==> config.mk <==
export PLATFORM = asap7
export DESIGN_NAME = operand_fetch_stage
export DESIGN_NICKNAME = d
export VERILOG_FILES = /design/src/rtl/operand_fetch_stage_pkg.sv /design/src/rtl/operand_fetch_stage_gp_regfile.sv /design/src/rtl/operand_fetch_stage.sv
export SDC_FILE = /design/constraint.sdc
export NUM_CORES = 1
export LEC_CHECK = 0
export BUFFER_PORTS_ARGS = -buffer_cell BUFx3_ASAP7_75t_R
export CELL_PAD_IN_SITES_DETAIL_PLACEMENT = 0
export CELL_PAD_IN_SITES_GLOBAL_PLACEMENT = 1
export CORE_ASPECT_RATIO = 0.6
export CORE_MARGIN = 0.5
export CORE_UTILIZATION = 50
export CORNER = BC
export DETAILED_ROUTE_END_ITERATION = 10
export HOLD_SLACK_MARGIN = 2.0
export PLACE_DENSITY = 0.8
export SLEW_MARGIN = 20
export SYNTH_ARGS = -nofsm -noshare
export SYNTH_HDL_FRONTEND = slang
export SYNTH_SLANG_ARGS = --single-unit
export TNS_END_PERCENT = 5
==> constraint.sdc <==
# times in ps, capacitances in fF
create_clock -name clk -period 510 [get_ports clk]
set_input_delay 0 -clock clk [delete_from_list [all_inputs] [get_ports clk]]
set_output_delay 0 -clock clk [all_outputs]
set_load 3 [all_outputs]
==> src/rtl/operand_fetch_stage_pkg.sv <==
// Shared definitions for the operand fetch stage: state encoding, shift codes
// and default datapath geometry.
package operand_fetch_stage_pkg;

    localparam int DEF_WIDTH = 16;
    localparam int DEF_NREGS = 8;
    localparam int DEF_IMM_W = 5;
    localparam int REG_IDX_W = 3;

    typedef enum logic [1:0] {
        ST_IDLE   = 2'd0,
        ST_LOAD_A = 2'd1,
        ST_LOAD_B = 2'd2,
        ST_ISSUE  = 2'd3
    } fetch_state_t;

    localparam logic [1:0] SH_PASS = 2'b00;
    localparam logic [1:0] SH_LSL  = 2'b01;
    localparam logic [1:0] SH_LSR  = 2'b10;
    localparam logic [1:0] SH_ASR  = 2'b11;

endpackage

==> src/rtl/operand_fetch_stage_gp_regfile.sv <==
// General-purpose register file: one synchronous write port and one
// combinational read port that forwards a same-cycle write.
module gp_regfile
    import operand_fetch_stage_pkg::*;
#(
    parameter int WIDTH = DEF_WIDTH,
    parameter int NREGS = DEF_NREGS,
    parameter int IDX_W = REG_IDX_W
) (
    input  logic             clk,
    input  logic             reset,
    input  logic             wr_en,
    input  logic [IDX_W-1:0] wr_idx,
    input  logic [WIDTH-1:0] wr_data,
    input  logic [IDX_W-1:0] rd_idx,
    output logic [WIDTH-1:0] rd_data
);

    logic [NREGS*WIDTH-1:0] cells_flat;

    generate
        for (genvar gi = 0; gi < NREGS; gi++) begin : g_cell
            logic [WIDTH-1:0] cell_reg;

            always_ff @(posedge clk or negedge reset) begin
                if (!reset) begin
                    cell_reg <= '0;
                end else if (wr_en && (wr_idx == IDX_W'(gi))) begin
                    cell_reg <= wr_data;
                end
            end

            assign cells_flat[gi*WIDTH +: WIDTH] = cell_reg;
        end
    endgenerate

    // A write landing on the register being read wins over the stored value.
    always_comb begin
        if (wr_en && (wr_idx == rd_idx)) begin
            rd_data = wr_data;
        end else begin
            rd_data = cells_flat[rd_idx*WIDTH +: WIDTH];
        end
    end

endmodule

==> src/rtl/operand_fetch_stage.sv <==
// Operand fetch stage: latches a decoded op, reads Rn then shifted Rm over two
// cycles, and holds the selected ALU operands until the ALU accepts them.
module operand_fetch_stage
    import operand_fetch_stage_pkg::*;
#(
    parameter int WIDTH = DEF_WIDTH,
    parameter int NREGS = DEF_NREGS,
    parameter int IMM_W = DEF_IMM_W,
    localparam int IDX_W = $clog2(NREGS)
) (
    input  logic             clk,
    input  logic             reset,
    input  logic             op_valid,
    output logic             op_ready,
    input  logic [IDX_W-1:0] rn,
    input  logic [IDX_W-1:0] rm,
    input  logic [1:0]       sh,
    input  logic             asel,
    input  logic             bsel,
    input  logic [IMM_W-1:0] imm,
    input  logic [1:0]       aluop_in,
    input  logic             wb_en,
    input  logic [IDX_W-1:0] wb_reg,
    input  logic [WIDTH-1:0] wb_data,
    output logic             out_valid,
    input  logic             out_ready,
    output logic [WIDTH-1:0] ain,
    output logic [WIDTH-1:0] bin,
    output logic [1:0]       aluop
);

    fetch_state_t state_reg, state_next;

    logic [IDX_W-1:0] rn_reg, rm_reg;
    logic [1:0]       sh_reg;
    logic             asel_reg, bsel_reg;
    logic [IMM_W-1:0] imm_reg;
    logic [1:0]       aluop_reg;
    logic [WIDTH-1:0] a_reg, b_reg;

    logic [IDX_W-1:0] rd_idx;
    logic [WIDTH-1:0] rd_data;
    logic [WIDTH-1:0] shifted;
    logic [WIDTH-1:0] imm_ext;
    logic             accept;

    gp_regfile #(
        .WIDTH (WIDTH),
        .NREGS (NREGS),
        .IDX_W (IDX_W)
    ) u_regfile (
        .clk     (clk),
        .reset   (reset),
        .wr_en   (wb_en),
        .wr_idx  (wb_reg),
        .wr_data (wb_data),
        .rd_idx  (rd_idx),
        .rd_data (rd_data)
    );

    // The single read port serves Rn in LOAD_A and Rm otherwise.
    assign rd_idx = (state_reg == ST_LOAD_A) ? rn_reg : rm_reg;

    always_comb begin
        shifted = rd_data;
        case (sh_reg)
            SH_PASS: shifted = rd_data;
            SH_LSL:  shifted = {rd_data[WIDTH-2:0], 1'b0};
            SH_LSR:  shifted = {1'b0, rd_data[WIDTH-1:1]};
            SH_ASR:  shifted = {rd_data[WIDTH-1], rd_data[WIDTH-1:1]};
            default: shifted = rd_data;
        endcase
    end

    always_ff @(posedge clk or negedge reset) begin
        if (!reset) begin
            state_reg <= ST_IDLE;
        end else begin
            state_reg <= state_next;
        end
    end

    always_comb begin
        state_next = state_reg;
        op_ready   = 1'b0;
        out_valid  = 1'b0;
        case (state_reg)
            ST_IDLE: begin
                op_ready = 1'b1;
                if (op_valid) begin
                    state_next = ST_LOAD_A;
                end
            end
            ST_LOAD_A: state_next = ST_LOAD_B;
            ST_LOAD_B: state_next = ST_ISSUE;
            ST_ISSUE: begin
                out_valid = 1'b1;
                if (out_ready) begin
                    state_next = ST_IDLE;
                end
            end
            default: state_next = ST_IDLE;
        endcase
    end

    assign accept = op_valid && op_ready;

    always_ff @(posedge clk or negedge reset) begin
        if (!reset) begin
            rn_reg    <= '0;
            rm_reg    <= '0;
            sh_reg    <= '0;
            asel_reg  <= 1'b0;
            bsel_reg  <= 1'b0;
            imm_reg   <= '0;
            aluop_reg <= '0;
            a_reg     <= '0;
            b_reg     <= '0;
        end else begin
            if (accept) begin
                rn_reg    <= rn;
                rm_reg    <= rm;
                sh_reg    <= sh;
                asel_reg  <= asel;
                bsel_reg  <= bsel;
                imm_reg   <= imm;
                aluop_reg <= aluop_in;
            end
            if (state_reg == ST_LOAD_A) begin
                a_reg <= rd_data;
            end
            if (state_reg == ST_LOAD_B) begin
                b_reg <= shifted;
            end
        end
    end

    // The immediate bypasses the shifter entirely.
    assign imm_ext = {{(WIDTH-IMM_W){imm_reg[IMM_W-1]}}, imm_reg};

    assign ain   = asel_reg ? '0 : a_reg;
    assign bin   = bsel_reg ? imm_ext : b_reg;
    assign aluop = aluop_reg;

endmodule

Word level (Yosys, flattened, before mapping)
Cells that the tools add are included.

cells by class
  shift-type cells = 1
  multiplexer cells = 10
  add/subtract/negate cells = 0
  magnitude comparators = 0
  reductions and logical operators = 14
  div/mod/pow operators = 0
  equality and inequality tests = 16
  $mul = 0
  bitwise operators = 0

operators by type and width
  cell                                           count
  variable part select 128 x 8 -> 16 bit         1
  one-hot mux 16 bit (4 select lines)            1
  two-way mux 16 bit                             3
  == test 3 bit, second input constant           4
  logical AND 1 bit                              10
  == test 2 bit, second input constant           4
  one-hot mux 2 bit (4 select lines)             1
  == test 3 x 2 -> 1 bit, second input constant  2
  == test 2 x 1 -> 1 bit, second input constant  2
  logical NOT 2 bit                              2
  two-way mux 2 bit                              2
  != test 2 bit, second input constant           2
  == test 3 x 1 -> 1 bit, second input constant  1
  == test 3 bit                                  1
  logical NOT 3 bit                              1
  two-way mux 3 bit                              1
  two-way mux 1 bit                              2
  AND reduction 2 bit                            1

word-level totals
  register bits = 179
  RAM bits = 0
  bits in latches = 0
  bits in read-only memories = 0
  bits of input ports = 41
  memories kept = 0

Longest topological paths before layout
  depth in word-level cells = 6
  depth in mapped cells = 10
  gate-level depth less buffers = 7

By module
Synthesis repeated with hierarchy kept, for this count alone.

second synthesis, totals
  cell total of the unflattened synthesis = 1011
  area total of the unflattened synthesis = 143.219 um^2

by module, submodules not included
  module               times used  cells an instance  area an instance (um^2)  seq. area each (um^2)
  gp_regfile           1           732                103.037                  48.522
  operand_fetch_stage  1           279                40.182                   19.333

Worst setup path after synthesis
Ideal clock, no wire load.

  path kind = reg2reg
  start point = reg state_reg[1]
  end point = reg b_reg[10]
  arrival time = 236.2 ps
  setup slack = 259.0 ps
  cell stages (with the launch flop) = 10
  period minus slack after synthesis = 251.0 ps
  path buffers = 2
  cell sequence = DFFASRHQNx1 -> INVx3 -> BUFx4f -> OA21x2 -> OR4x2 -> BUFx6f -> OA33x2 -> NAND2x1 -> AO221x1 -> OA31x2

between the ends
  cells in the longest elaborated chain, start to end = 6
  elaborated cells on any way between the ends = 8
  classes of those cells = eq/ne: 3; shift: 1; mux: 3; reduce/logical: 1

ends and longest elaborated chain
  item                                                                            RTL line                    source
  start, declared                                                                 operand_fetch_stage.sv:32   fetch_state_t state_reg, state_next;
  start signal, assigned                                                          operand_fetch_stage.sv:79   state_reg <= state_next;
  branches (longest 6 deep; another with variable part select 128 x 8 -> 16 bit)  n/a
  end signal, assigned                                                            operand_fetch_stage.sv:133  b_reg <= shifted;
  end, declared                                                                   operand_fetch_stage.sv:39   logic [WIDTH-1:0] a_reg, b_reg;

Parallel ways; which one is timed is not known.
A chain may end at the register's enable or synchronous reset.

Final worst setup path
  start point = reg state_reg[1]
  end point = reg b_reg[9]

Same word-level chain as after synthesis.

==> metrics.cfg <==
[outcome]
status=complete, no violations

[synthesis]
yosys.area.top_type_share_pct=44.0
avgSynthCellArea_um2=0.144
synth_seq_area_share_pct=44.0
ys_types=35
synth_commonest_cells=DFFASRHQNx1 (179), AO21x1 (150), NOR2x1 (133)
yosysMostFrequentCell=DFFASRHQNx1
synth_flop_cell=DFFASRHQNx1
synth.area.top_cells=DFFASRHQNx1 (44%), AO21x1 (8.5%), NOR2x1 (7.6%), OA21x2 (7.2%), BUFx2 (4.2%)
ys_seq_elements=179
yosysWarnings=1
synth_comb_area_leader=compound AO/OA/AOI/OAI gates
synthSimpleGateAreaFrac_pct=20.9
synthXorXnorAreaFrac_pct=0
synthAdderAreaFrac_pct=0
syn_area_um2=154
ys_async_sr_fraction_pct=100
syn_inst=1069
yosys.area.top_type=DFFASRHQNx1
synth_compound_gate_area_share_pct=28.1

[global_route]
grt_util_all_layers_pct=13.7
grt_pass1_vias=10537
grt_overflow_total=0
grt_pass1_wl_mm=5.86
grt_start_max_net_pins=70

[timing]
hold_viol_final=0
min_period_ps=362
finalSetupViolCount=0
fin_tns_setup_ps=0
finalCritPeriodShare_pct=71.1
slew_viol_final=0
fin_worst_skew_ps=5.36
rsz0062_at_grt=false
slew_headroom_pct=24.3
max_clock_freq_ghz=2.76
worst_pin_slew_ps=242

[pwr]
swShare_pct=39.3
total_power_mw=3.45
power_frac_comb_pct=56.6
leakagePower_nw=92.3
p_clk_share_pct=18.3
seqPwrFrac_pct=25.1
switchingPower_mw=1.36
power.internal_mw=2.10
ir_worst_vdd_uv=5370
powerDensity_nw_per_um2=18700

[floorplanning]
die_w_um=23.7
start_util_pct=50.6
rows=50
die_h_um=14.6
coreArea_um2=305
dieArea_um2=345
ios=77

[setup_path]
slowest_stage=OA21x2
arrival_ps=408
crit_top_cell=OA21x2
required_ps=555
worst-path-buf-inv=2
path_max_fanout=56
startpoint=state_reg[1]
max_stage_delay_ps=65
end_kind=flip-flop
critPathKind=reg -> reg
reg2reg_from=state_reg[1]
startpoint_type=flip-flop
path_cells=BUFx3, INVx3, OA21x2, OA21x2, OA33x2, AOI21x1, OA21x2, OA31x2
critical-path-top-delay-family=compound AO/OA/AOI/OAI gates

[min_path]
hold_path_class=in -> reg
hp-start=wb_data[6]

[clock_tree]
cts_tree=built
cts_sinks=179
clk_latency_ps=62
cts_root_buffer=BUFx8
h-tree-depth=4
clk_pin_slew_worst_paths_ps=12
numCtsBuffers=17
cts_buffer_depth=2

[detailed_routing]
drc_errors=0
wl_mm=3.82
num_vias=12060
firstDrtPassIters=4
vias_per_cell=7.83
wire_per_inst_um=2.48
postRouteAntennaNets=0
drt_iter0_markers=411

[place]
placedCellCount=1324
place_congestion=0.564
io_buffers=76
dp_hpwl_mm=2.28

[final_layout]
area_delta_synth_final_pct=19.9
n_fill_cell=1558
nets=1469
antennaDiodeCount=0
drive_gt1_share_pct=37.4
largest_register_ffs=128
fin_cells=1541

[flow_run]
cap_violations=0

==> cell type report <==
class / instances / area [µm²] / share of cell area [%]
multi-input cells: 743 / 75.5 / 40.8
flip-flops and latches: 179 / 67.9 / 36.7
repair buffers: 274 / 21.4 / 11.6
tie cells: 179 / 7.83 / 4.24
clock buffers: 25 / 6.94 / 3.76
well taps: 100 / 2.92 / 1.58
inverters: 34 / 1.60 / 0.868
clock inverters: 7 / 0.671 / 0.363
==> cell families after synthesis <==
kind of cell / after synthesis
and+or+nand+nor: 360
other: 1
DFF: 179
AOI/OAI and AO/OA: 383
buffers and inverters: 146
==> repair_timing <==
action | in CTS | in global routing
hold buffers | 185 | 0
setup buffers | 0 | 0
endpoints found under the hold margin | 259 | 0
==> final timing paths <==
check / endpoint / slack (ps) / depth (start not counted)
setup / recovery: b_reg[9] / 148 / 8
hold / removal: u_regfile.g_cell[4].cell_reg[6] / 4 / 5
setup reg to reg: b_reg[9] / 148 / 8
hold reg to reg: u_regfile.g_cell[1].cell_reg[8] / 48 / 2
max in group asynchronous: u_regfile.g_cell[7].cell_reg[10] / 444 / 7
min in group asynchronous: u_regfile.g_cell[1].cell_reg[9] / 9 / 6
==> routing by layer <==
metal / vias up / wire, µm / share of wire (%) / global-route usage, %
M2: 6811 / 1550 / 41 / 35.4
M3: 850 / 1830 / 48 / 26.5
M7: - / 0 / 0 / 0
M4: 83 / 384 / 10 / 2.96
M6: 0 / 0 / 0 / 0
M5: 0 / 59 / 1.5 / 2.44
M1: 4316 / - / - / -
==> power by group through the flow <==
stage               clock network [mW]  registers, mW  logic, mW
floorplan                            0          0.821       1.67
global placement                     0          0.874       1.85
detailed placement                   0          0.873       1.86
CTS                              0.635          0.866       1.94
global route                     0.652          0.876       2.03
finish                           0.632          0.867       1.95
==> tightest hold or removal path, delay by kind of cell <==
family	cells	cell delay (ps)
AOI/OAI and AO/OA	1	19
buffers and inverters	4	56
==> placed cells by master, fill, tap and decap left out, types with 2 or more instances in the layout <==
cell,count
OA33x2,22
AND2x2,53
AOI211x1,13
OA21x2,108
AND3x1,67
AO211x2,5
BUFx2,184
OR3x1,17
OAI22x1,4
AO21x1,150
OR2x2,3
INVx1,31
BUFx12,4
OR4x1,14
BUFx3,87
INVx4,3
AO221x1,16
AND4x1,24
DFFASRHQNx1,179
AOI21x1,27
NAND2x1,46
INVx5,4
OA211x2,16
AO222x2,2
NOR2x1,133
BUFx16f,16
BUFx8,6
OA31x2,18
TIEHIx1,179
==> per-stage QoR <==
step	cell area [µm²]	util, %	hold slack (ps)	setup slack, ps
2_1_floorplan	162	-	-16.9	259
3_3_place_gp	164	53.7	13.8	172
3_5_place_dp	164	53.7	14.0	170
4_1_cts	185	60.6	2.01	163
5_1_grt	185	60.6	2.69	142
6_report	185	60.6	4.22	148
Note: power is estimated with default switching activity, not from simulation.
